$ cat src/rtl/alu_pkg.sv
// +-----------------------------------------------------------------------+
// | alu_pkg : shared widths and R-type function codes for the ALU         |
// | Revision: 1.0                                                         |
// +-----------------------------------------------------------------------+
`default_nettype none

package alu_pkg;

  localparam int NB_DATA = 6;
  localparam int NB_OP   = 6;

  localparam logic [NB_OP-1:0] OP_ADD = 6'b100000;
  localparam logic [NB_OP-1:0] OP_SUB = 6'b100010;
  localparam logic [NB_OP-1:0] OP_AND = 6'b100100;
  localparam logic [NB_OP-1:0] OP_OR  = 6'b100101;
  localparam logic [NB_OP-1:0] OP_XOR = 6'b100110;
  localparam logic [NB_OP-1:0] OP_NOR = 6'b100111;
  localparam logic [NB_OP-1:0] OP_SRL = 6'b000010;
  localparam logic [NB_OP-1:0] OP_SRA = 6'b000011;

endpackage : alu_pkg

`default_nettype wire

$ cat src/rtl/alu_if.sv
// +-----------------------------------------------------------------------+
// | alu_if : operand/function-code bus and registered result of the ALU   |
// | Revision: 1.0                                                         |
// +-----------------------------------------------------------------------+
`default_nettype none

interface alu_if #(
  parameter int NB_DATA = alu_pkg::NB_DATA,
  parameter int NB_OP   = alu_pkg::NB_OP
);

  logic [NB_DATA-1:0] i_A;
  logic [NB_DATA-1:0] i_B;
  logic [NB_OP-1:0]   i_OP;
  logic [NB_DATA-1:0] o_res;

  modport master (output i_A, output i_B, output i_OP, input  o_res);
  modport slave  (input  i_A, input  i_B, input  i_OP, output o_res);

endinterface : alu_if

`default_nettype wire

$ cat src/rtl/alu_comb.sv
// +-----------------------------------------------------------------------+
// | alu_comb : combinational function-code decoder and ALU datapath       |
// | Revision: 1.0                                                         |
// +-----------------------------------------------------------------------+
`default_nettype none

module alu_comb #(
  parameter int NB_DATA = alu_pkg::NB_DATA,
  parameter int NB_OP   = alu_pkg::NB_OP
) (
  input  logic [NB_DATA-1:0] a_i,
  input  logic [NB_DATA-1:0] b_i,
  input  logic [NB_OP-1:0]   op_i,
  output logic [NB_DATA-1:0] res_o
);

  import alu_pkg::*;

  localparam logic [NB_DATA-1:0] SH_LIMIT = NB_DATA'(NB_DATA);

  always_comb begin
    res_o = '0;
    case (op_i)
      OP_ADD: res_o = a_i + b_i;
      OP_SUB: res_o = a_i - b_i;
      OP_AND: res_o = a_i & b_i;
      OP_OR:  res_o = a_i | b_i;
      OP_XOR: res_o = a_i ^ b_i;
      OP_NOR: res_o = ~(a_i | b_i);
      // Oversized shift amounts saturate explicitly rather than relying on
      // shifter behaviour for counts beyond the operand width.
      OP_SRL: res_o = (b_i >= SH_LIMIT) ? '0 : (a_i >> b_i);
      OP_SRA: res_o = (b_i >= SH_LIMIT) ? {NB_DATA{a_i[NB_DATA-1]}}
                                        : NB_DATA'($signed(a_i) >>> b_i);
      default: res_o = '0;
    endcase
  end

endmodule : alu_comb

`default_nettype wire

$ cat src/rtl/alu_core.sv
// +-----------------------------------------------------------------------+
// | alu_core : R-type ALU with a synchronously reset registered result    |
// | Revision: 1.0                                                         |
// +-----------------------------------------------------------------------+
`default_nettype none

module alu_core #(
  parameter int NB_DATA = alu_pkg::NB_DATA,
  parameter int NB_OP   = alu_pkg::NB_OP
) (
  input  logic  clock,
  input  logic  reset,
  alu_if.slave  bus
);

  import alu_pkg::*;

  logic [NB_DATA-1:0] res_d;
  logic [NB_DATA-1:0] res_q;

  alu_comb #(
    .NB_DATA (NB_DATA),
    .NB_OP   (NB_OP)
  ) u_alu_comb (
    .a_i   (bus.i_A),
    .b_i   (bus.i_B),
    .op_i  (bus.i_OP),
    .res_o (res_d)
  );

  always_ff @(posedge clock) begin
    if (reset) begin
      res_q <= '0;
    end else begin
      res_q <= res_d;
    end
  end

  assign bus.o_res = res_q;

endmodule : alu_core

`default_nettype wire

$ cat src/flat_wrapper.sv
// flat-port wrapper written by rule: the top's interface ports become plain ports
module alu_core_flat import alu_pkg::*;
#(
  parameter int NB_DATA = alu_pkg::NB_DATA,
  parameter int NB_OP   = alu_pkg::NB_OP
)
  (clock, reset, bus_i_A, bus_i_B, bus_i_OP, bus_o_res);
  alu_if #(.NB_DATA(NB_DATA), .NB_OP(NB_OP)) bus_i ();
  input  logic clock;
  input  logic reset;
  input wire logic [$bits(bus_i.i_A)-1:0] bus_i_A;
  input wire logic [$bits(bus_i.i_B)-1:0] bus_i_B;
  input wire logic [$bits(bus_i.i_OP)-1:0] bus_i_OP;
  output wire logic [$bits(bus_i.o_res)-1:0] bus_o_res;
  assign bus_i.i_A = bus_i_A;
  assign bus_i.i_B = bus_i_B;
  assign bus_i.i_OP = bus_i_OP;
  assign bus_o_res = bus_i.o_res;
  alu_core #(.NB_DATA(NB_DATA), .NB_OP(NB_OP)) u_core (.clock(clock), .reset(reset), .bus(bus_i));
endmodule
$ cat config.mk
export PLATFORM = ihp-sg13g2
export DESIGN_NAME = alu_core_flat
export DESIGN_NICKNAME = d
export VERILOG_FILES = /design/src/rtl/alu_pkg.sv /design/src/rtl/alu_if.sv /design/src/rtl/alu_comb.sv /design/src/rtl/alu_core.sv /design/src/flat_wrapper.sv
export SDC_FILE = /design/constraint.sdc
export NUM_CORES = 1
export LEC_CHECK = 0
export BUFFER_PORTS_ARGS = -buffer_cell sg13g2_buf_2
export CORE_MARGIN = 25
export CORE_UTILIZATION = 59
export DETAILED_ROUTE_END_ITERATION = 12
export PLACE_DENSITY = 0.92
export REMOVE_ABC_BUFFERS = 1
export SYNTH_ARGS = -nofsm -noshare
export SYNTH_HDL_FRONTEND = slang
export SYNTH_SLANG_ARGS = --single-unit
$ cat constraint.sdc
create_clock -name clock -period 2.2 [get_ports clock]
set_input_delay 0.44 -clock clock [delete_from_list [all_inputs] [get_ports clock]]
set_output_delay 0.44 -clock clock [all_outputs]
set_load 0.02 [all_outputs]
## Yosys cells after proc, flatten, opt, wreduce, memory -nomap -nowiden

Index checks and enable logic that the tools add are counted.

- Add/sub/neg operators: 2
- Multiply operators: 0
- Divide/modulo/power cells: 0
- Magnitude comparators: 1
- Eq/ne operators: 8
- Shift operators: 2
- Multiplexer cells: 3
- Bitwise logic cells: 4
- Reduce and logical (&&, ||, !) cells: 0

Operator list:

| kind | count |
|---|---|
| 6-bit case mux with 8 select lines | 1 |
| 6-bit equality test, second input constant | 6 |
| 6-bit by 2-bit equality test with 1-bit output, second input constant | 2 |
| 6-bit two-way mux | 2 |
| 6-bit adder | 1 |
| 6-bit bitwise AND | 1 |
| 6-bit by 3-bit >= comparator with 1-bit output, second input constant | 1 |
| 6-bit inverter | 1 |
| 6-bit OR | 1 |
| 6-bit by 6-bit >> shifter with 6-bit output | 1 |
| 6-bit by 6-bit >>> shifter with 6-bit output | 1 |
| 6-bit subtractor | 1 |
| 6-bit bitwise XOR | 1 |

- Flip-flop bits (word level): 6
- Latch bits: 0
- Memory bits (writable): 0
- ROM bits: 0
- Input bits: 20
- Output and inout bits: 6
- Logic and storage cells: 21
- Memories: 0

## Longest topological paths before layout

Gate-level depths: netlist (run 1).

- Word-level depth: 3
- Gate-level depth with buffers: 9
- Mapped depth without buffers: 7

## By module

Synthesis (run 1) repeated with hierarchy kept, for this count alone.

- Cell total of the unflattened synthesis: 200
- Area, all modules: 2226.1 µm²

Modules (own cells, without submodules):

| module | times used | cells an instance | area an instance (µm²) | sequential area each (µm²) |
|---|---|---|---|---|
| alu_comb | 1 | 187 | 1870.5 | 0.0 |
| alu_core | 1 | 13 | 355.6 | 293.9 |

## Least setup slack after synthesis (run 1)

OpenSTA, ideal clock, no wires.

- Path kind: input-to-reg
- From: in bus_i_OP[0]
- To: reg u_core.res_q[4], in the netlist u_core.bus.o_res[4]
- Arrival time: 1.540 ns
- Required time: 2.077 ns
- Setup slack: 0.537 ns
- Stages on the path: 8
- Buffers on the path: 1
- Path through: buf_8 -> nor2_2 -> nand4_1 -> a221oi_1 -> nand3_1 -> a221oi_1 -> xnor2_1 -> o21ai_1

- Longest elaborated chain between the ends: 2
- Elaborated cells between the ends (all ways): 9

RTL lines:

| item | line | text |
|---|---|---|
| start, declared | flat_wrapper.sv:13 | `input wire logic [$bits(bus_i.i_OP)-1:0] bus_i_OP;` |
| 6-bit by 2-bit equality test with 1-bit output / 6-bit equality test (equally long branches) | alu_comb.sv:23 | `case (op_i)` |
| 6-bit case mux with 8 select lines * | alu_comb.sv:23 |  |
| end signal, assigned | alu_core.sv:35 | `res_q <= res_d;` |
| end, declared | alu_core.sv:19 | `logic [NB_DATA-1:0] res_q;` |

Mark *: on every way between the ends. The rest lies on a longest branch, timed or not.
A chain may end at the register's enable or synchronous reset.

## Worst setup path in the final report (run 1)

- From: in bus_i_OP[0]
- To: reg u_core.res_q[5], in the netlist u_core.bus.o_res[5]

The elaborated chain is that of the path after synthesis.

==> flow_summary.json, run 1 <==
{
  "period_minus_slack_ns": 1.74,
  "worstMarginPinSlew_ns": 0.370,
  "p_total_mw": 0.347,
  "yosysWarnings": 1,
  "slew_viol_final": 0,
  "place_ws_ns": 0.335,
  "largest_reg_flops": 6,
  "clkTransAtPathRegs_ns": 0.04,
  "syn_area_um2": 2380,
  "wl_metal2_mm": 2.68,
  "finalHoldViolations": 0,
  "fin_area_um2": 2660,
  "area_growth_pct": 11.4,
  "dp.cells": 250,
  "synth_compound_area_share_pct": 28.0,
  "synthMuxAreaShare_pct": 7.61,
  "yosys_most_used_dff": "dfrbpq_1",
  "groute.usage.overall_pct": 6.19,
  "synth_comb_area_leader": "simple AND/OR/NAND/NOR gates",
  "layout_setup_ws_ns": 0.460,
  "post-route-util_pct": 69.8,
  "crit_type": "in -> reg",
  "htreeDepth": 1,
  "crit_path_end_kind": "flip-flop",
  "synth.distinct_cells": 29,
  "setup_tns_ns": 0,
  "fmax_mhz": 575,
  "numCtsBuffers": 3,
  "die_w_um": 114,
  "initial_core_util_pct": 62.7,
  "grt_max_degree": 9,
  "drt-initial-drc-count": 230,
  "numPortBuffers": 25,
  "fp-row-count": 16,
  "peakVddDrop_uv": 780,
  "setup_viol": 0,
  "crit_fanout": 8,
  "postSynthRegisterBits": 6,
  "synth_area_per_cell_um2": 10.8,
  "wl_per_cell_um": 22.4,
  "clock_path_buffers": 2,
  "gr-total-overflow": 0,
  "cts_sinks": 6,
  "fin_cells": 253,
  "netlist_instances": 220,
  "powerDensity_nw_per_um2": 131,
  "grt_pass1_wl_mm": 9.21,
  "synth-simple-area-share_pct": 34.0,
  "holdBufCountCts": 0,
  "synth.yosys.seq_area_share_pct": 12.3,
  "drt-total-wl_mm": 5.67,
  "drive_gt1_share_pct": 11.5,
  "placed_area_um2": 2630,
  "wl_metal4_um": 402,
  "cts_tree": "done",
  "relSlewSlack_pct": 85.3,
  "io_pins": 26,
  "hold_slack_ns": 0.570,
  "ant_nets": 0,
  "drv_cap": 0,
  "cp_data_required_time_ns": 2.21,
  "wl_metal3_mm": 2.58,
  "outcome": "complete, no violations",
  "drv_fanout": 0,
  "first_pass_iters": 4,
  "top_layer": "Metal5",
  "cts-root-buf": "buf_2",
  "dp_hpwl_mm": 4.76,
  "taps": 0,
  "fin_crit_sh_pct": 79.1,
  "die_area_um2": 12900,
  "drc_errors": 0,
  "crit_arrival_ns": 1.75,
  "grt_setup_unrepaired": "false",
  "via_count": 1646,
  "nets": 275,
  "postCtsSetupBuffers": 0,
  "grt_pass1_vias": 1529,
  "hp-class": "in -> reg",
  "critPathLaunchType": "primary input",
  "diodes": 0,
  "place_congestion": 0.509,
  "yosys.area_share.xor_xnor_pct": 9.13,
  "fill_cells": 213,
  "die_height_um": 114,
  "cts_resized": 0,
  "leakage_nw": 80.0,
  "routed_via_density": 6.51,
  "antenna_found_initial": 0,
  "core_area_um2": 3800
}
[synth_stat cells, drive strengths merged (2+ instances only)]
cell / number / area share, %
nor2b: 6 / 2.3
or2: 3 / 1.1
and3: 3 / 1.6
nor4: 6 / 2.7
mux2: 10 / 7.6
nand4: 4 / 1.8
nand3: 9 / 3.4
a221oi: 5 / 3.0
a22oi: 4 / 1.8
dfrbpq: 6 / 12
a21oi: 22 / 8.4
inv: 9 / 2.1
o21ai: 36 / 14
nand2b: 12 / 4.6
nand2: 15 / 4.6
xor2: 8 / 4.9
nor2: 18 / 5.6
nor3: 7 / 2.7
xnor2: 7 / 4.3
a21o: 2 / 1.1
buf: 19 / 6.5
and2: 5 / 1.9
[power breakdown]
group	internal, mW	switching, mW	total, mW
clock network	0.0267	0.0223	0.0490
registers	0.149	0.0000947	0.149
logic	0.0616	0.0874	0.149
total	0.237	0.110	0.347
[cells by family after synthesis]
kind of cell / count (synthesis)
compound gates: 69
mux: 10
flops: 6
simple gates: 91
buf+inv: 28
xor+xnor: 15
other cells: 1
[cell usage in the layout, fill, tap and decap left out, types with 3 or more instances in the layout]
cell type / Yosys / layout
o21ai_1: 36 / 36
buf_2: 1 / 28
a21oi_1: 22 / 22
buf_1: 17 / 19
nor2_1: 17 / 17
nand2_1: 15 / 15
nand2b_1: 12 / 12
mux2_1: 10 / 10
inv_1: 9 / 9
nand3_1: 9 / 9
xor2_1: 8 / 8
nor3_1: 7 / 7
xnor2_1: 7 / 7
nor4_1: 6 / 6
nor2b_1: 6 / 6
dfrbpq_1: 6 / 6
tiehi: 1 / 6
and2_1: 5 / 5
a221oi_1: 5 / 5
nand4_1: 4 / 4
a22oi_1: 4 / 4
or2_1: 3 / 3
and3_1: 3 / 3
[final cells by class]
type	instances	area, um^2	area share, %
Multi-Input combinational cell	185	1880	70.7
Inverter	9	49.0	1.84
Clock buffer	3	27.2	1.02
Timing Repair Buffer	44	365	13.7
Sequential cell	6	294	11.1
Tie cell	6	43.5	1.64
[worst paths after layout]
kind              cells after the start                   to        start  slack (ns)
hold / removal                        4  u_core.bus.o_res[0]        reset        0.57
setup / recovery                      9  u_core.bus.o_res[5]  bus_i_OP[0]        0.46
[layer usage]
metal / up-vias / global-route usage [%]
Metal1: 839 / -
Metal3: 87 / 9.61
Metal4: 2 / 0
Metal2: 718 / 15.9
Metal5: - / 0
[critical path, cell delays in order]
cell and delay [ns]:
buf_2 0.09, nor2_2 0.14, nand4_1 0.22, a221oi_1 0.30, buf_1 0.17, o21ai_1 0.07
a21oi_1 0.12, nand2b_1 0.10, nand4_1 0.09
Power figures use the tool's default switching activity.
==> run 2: changes to the inputs <==
- CORE_UTILIZATION: 59 -> 53
- PLACE_DENSITY: 0.92 -> 0.88
- clock period: 2.2 -> 1.45 ns (I/O delays scaled with it)
==> flow_summary.json, run 2 (synthesized netlist as in run 1, its figures left out) <==
{
  "fill_cells": 244,
  "comb_power_share_pct": 44.7,
  "grt_max_degree": 9,
  "routed_via_density": 6.09,
  "netSwitchingFraction_pct": 31.8,
  "powerDensity_nw_per_um2": 188,
  "hp-class": "in -> reg",
  "core_area_um2": 4260,
  "slew_viol_final": 0,
  "peakVddDrop_uv": 997,
  "period_minus_slack_ns": 1.37,
  "first_pass_iters": 4,
  "drc_errors": 0,
  "ant_nets": 0,
  "fin_crit_sh_pct": 94.3,
  "final_common_cell": "buf_1",
  "place_congestion": 0.504,
  "taps": 0,
  "p_total_mw": 0.545,
  "largest_reg_flops": 6,
  "drv_fanout": 0,
  "clockPowerShare_pct": 14.0,
  "worstMarginPinSlew_ns": 0.255,
  "final_cell_mix": "buf_1, o21ai_1, buf_2",
  "drive_gt1_share_pct": 14.9,
  "finalHoldViolations": 0,
  "wl_per_cell_um": 21.1,
  "grt_pass1_wl_mm": 9.75,
  "clkTransAtPathRegs_ns": 0.04,
  "grt_setup_unrepaired": "false",
  "drt-initial-drc-count": 175,
  "leakage_nw": 96.1,
  "io_pins": 26,
  "area.sequential_um2": 294,
  "initial_core_util_pct": 56.0,
  "via_count": 1712,
  "critPathLaunchType": "primary input",
  "dp_hpwl_mm": 5.04,
  "htreeDepth": 1,
  "crit_arrival_ns": 1.38,
  "cts_sinks": 6,
  "area_growth_pct": 21.7,
  "relSlewSlack_pct": 89.8,
  "power.internal_mw": 0.372,
  "setup_tns_ns": 0,
  "crit_type": "in -> reg",
  "crit_fanout": 4,
  "multi_input_area_um2": 1910,
  "drt-total-wl_mm": 5.92,
  "groute.usage.overall_pct": 5.99,
  "crit_path_end_kind": "flip-flop",
  "nets": 303,
  "cts_tree": "done",
  "cts-root-buf": "buf_2",
  "drv_cap": 0,
  "antenna_found_initial": 0,
  "holdBufCountCts": 0,
  "outcome": "complete, no violations",
  "fp-row-count": 17,
  "gr-total-overflow": 0,
  "cp_data_required_time_ns": 1.46,
  "diodes": 0,
  "grt_pass1_vias": 1644,
  "clock_path_buffers": 2,
  "numPortBuffers": 25,
  "die_w_um": 117,
  "p_seq_share_pct": 41.3,
  "fmax_mhz": 731,
  "die_height_um": 117,
  "setup_viol": 0,
  "p_switching_mw": 0.173,
  "numCtsBuffers": 3,
  "die_area_um2": 13700
}
-- run 2: changes by cell type in the layout (fill, tap and decap cells not counted), sizes merged --
cell  previous run  this run
buf             47        75
-- run 2: power groups by stage --
stage	Clock [mW]	Sequential (mW)	Combinational (mW)
floorplan	0	0.229	0.127
detailed placement	0	0.228	0.236
finish	0.0763	0.225	0.244
global route	0.0863	0.225	0.268
CTS	0.0778	0.225	0.237
global placement	0	0.228	0.230
-- run 2: area by class of cell --
class | count | area share (%)
multi-input cells | 185 | 65.7
tie cells | 6 | 1.50
repair buffers | 72 | 20.1
clock buffers | 3 | 0.938
inverters | 9 | 1.69
flip-flops and latches | 6 | 10.1
-- run 2: metal layers --
metal / wire, um / vias up / track usage (%)
Metal3: 2590 / 71 / 9.04
Metal4: 402 / 2 / 0.271
Metal2: 2910 / 746 / 15.4
Metal1: - / 893 / -
Metal5: 15 / - / 0
-- run 2: repair_timing --
action | in CTS | in global routing
endpoints found under the setup margin | 0 | 2
setup buffers | 0 | 0
resized for setup | 0 | 6
-- run 2: through the flow --
stage / utilization (%) / hold slack [ns] / worst slack, ns / area (um^2) / instances
floorplan: - / 0.444 / -0.0726 / 2260 / 206
global placement: 66.8 / 0.535 / -0.0610 / 2840 / 278
detailed placement: 66.8 / 0.536 / -0.0952 / 2840 / 278
CTS: 67.5 / 0.402 / 0.0514 / 2870 / 281
global route: 68.2 / 0.427 / 0.000690 / 2900 / 281
finish: 68.2 / 0.420 / 0.0829 / 2900 / 281
-- run 2: final timing paths --
path	start	endpoint	slack, ns	cells after the start
setup / recovery	bus_i_OP[3]	u_core.bus.o_res[5]	0.08	9
hold / removal	reset	u_core.bus.o_res[2]	0.42	4
-- run 2: critical path: stages --
cell	delay, ns
buf_2	0.06
nor2_1	0.09
buf_2	0.11
and4_2	0.22
mux2_2	0.21
a22oi_1	0.11
o21ai_1	0.10
nand4_1	0.07
nand4_1	0.11
==> run 3: changes to the inputs <==
- BUFFER_PORTS_ARGS: -buffer_cell sg13g2_buf_2 -> -buffer_cell sg13g2_buf_1
- SETUP_SLACK_MARGIN: unset -> 0.3
==> flow_summary.json, run 3 (synthesized netlist as in run 1, its figures left out) <==
{
  "outcome": "complete, no violations",
  "nets": 322,
  "peakVddDrop_uv": 1480,
  "powerDensity_nw_per_um2": 180,
  "finalHoldViolations": 0,
  "fin_cells": 300,
  "grt_pass1_wl_mm": 10.1,
  "gr-total-overflow": 0,
  "drv_fanout": 0,
  "grt_setup_unrepaired": "true",
  "antenna_found_initial": 0,
  "numPortBuffers": 25,
  "final_common_cell": "buf_1",
  "p_total_mw": 0.599,
  "numCtsBuffers": 3,
  "htreeDepth": 1,
  "fmax_mhz": 737,
  "cp_data_required_time_ns": 1.48,
  "place_congestion": 0.506,
  "io_pins": 26,
  "fin_crit_sh_pct": 93.6,
  "wl_per_cell_um": 23.0,
  "cts-root-buf": "buf_2",
  "leakage_nw": 83.5,
  "dp.cells": 286,
  "drt-total-wl_mm": 6.91,
  "power.internal_mw": 0.408,
  "final_cell_mix": "buf_1, o21ai_1, buf_2",
  "worstMarginPinSlew_ns": 0.261,
  "critPathLaunchType": "primary input",
  "area_growth_pct": 39.7,
  "p_seq_share_pct": 37.6,
  "crit_path_end_kind": "flip-flop",
  "groute.usage.overall_pct": 6.23,
  "taps": 0,
  "relSlewSlack_pct": 89.6,
  "initial_core_util_pct": 56.0,
  "cts_sinks": 6,
  "crit_fanout": 6,
  "die_area_um2": 13700,
  "placed_area_um2": 2860,
  "comb_power_share_pct": 49.6,
  "grt_pass1_vias": 1663,
  "clkTransAtPathRegs_ns": 0.04,
  "drc_errors": 0,
  "drv_cap": 0,
  "clock_path_buffers": 2,
  "via_count": 1882,
  "ant_nets": 0,
  "hp-class": "in -> reg",
  "drt-initial-drc-count": 253,
  "crit_arrival_ns": 1.39,
  "netSwitchingFraction_pct": 31.9,
  "dp_hpwl_mm": 5.23,
  "fp-row-count": 17,
  "die_height_um": 117,
  "grt_max_degree": 9,
  "setup_viol": 0,
  "diodes": 0,
  "first_pass_iters": 4,
  "drive_gt1_share_pct": 16.3,
  "largest_reg_flops": 6,
  "slew_viol_final": 0,
  "period_minus_slack_ns": 1.36,
  "holdBufCountCts": 0,
  "clockPowerShare_pct": 12.9,
  "fin_area_um2": 3330,
  "crit_type": "in -> reg",
  "core_area_um2": 4260,
  "holdPathStages": 4,
  "p_switching_mw": 0.191,
  "die_w_um": 117,
  "cts_tree": "done",
  "routed_via_density": 6.27
}
[run 3: power by group through the flow]
stage,registers [mW],clock network (mW),logic [mW]
2_1_floorplan,0.229,0,0.127
3_3_place_gp,0.228,0,0.230
3_5_place_dp,0.228,0,0.237
4_1_cts,0.225,0.0791,0.257
5_1_grt,0.225,0.0841,0.320
6_report,0.225,0.0772,0.297
[run 3: per-stage QoR]
stage / worst slack, ns / utilization, % / setup TNS, ns / hold WS (ns)
floorplan: -0.0726 / - / -0.0726 / 0.444
global placement: -0.0533 / 67.3 / -0.150 / 0.539
global route: 0.0248 / 78.3 / 0 / 0.435
finish: 0.0934 / 78.3 / 0 / 0.421
CTS: 0.138 / 72.2 / 0 / 0.396
detailed placement: -0.0728 / 67.3 / -0.254 / 0.551
[run 3: layout make-up]
type                    count  area (um^2)
inverters                   9         49.0
repair buffers             91          929
flip-flops and latches      6          294
multi-input cells         185         1990
tie cells                   6         43.5
clock buffers               3         27.2
fillers                   192          925
[run 3: path summary, 6_finish.rpt]
path                         from             endpoint  slack, ns
worst min-delay path        reset  u_core.bus.o_res[1]       0.42
worst max-delay path  bus_i_OP[0]  u_core.bus.o_res[4]       0.09
[run 3: repair_timing]
action | 4_1_cts | 5_1_grt
setup buffers | 7 | 4
setup endpoints to repair | 6 | 6
resized for setup | 26 | 25
pin swaps | 19 | 15
hold endpoints to repair | 0 | 0
[run 3: critical path, stage by stage]
cell and delay [ns]:
buf_16 0.06, nor2_2 0.06, nand4_1 0.19, a221oi_1 0.19
buf_2 0.15, a21oi_2 0.07, a221oi_1 0.19, xnor2_1 0.13
o21ai_1 0.06
[run 3: layer usage]
metal   up-vias  wire (um)  global-route usage (%)
Metal1      931          -                       -
Metal2      814       3350                    17.1
Metal3      135       2820                    8.86
Metal4        2        716                       0
Metal5        -         18                       0
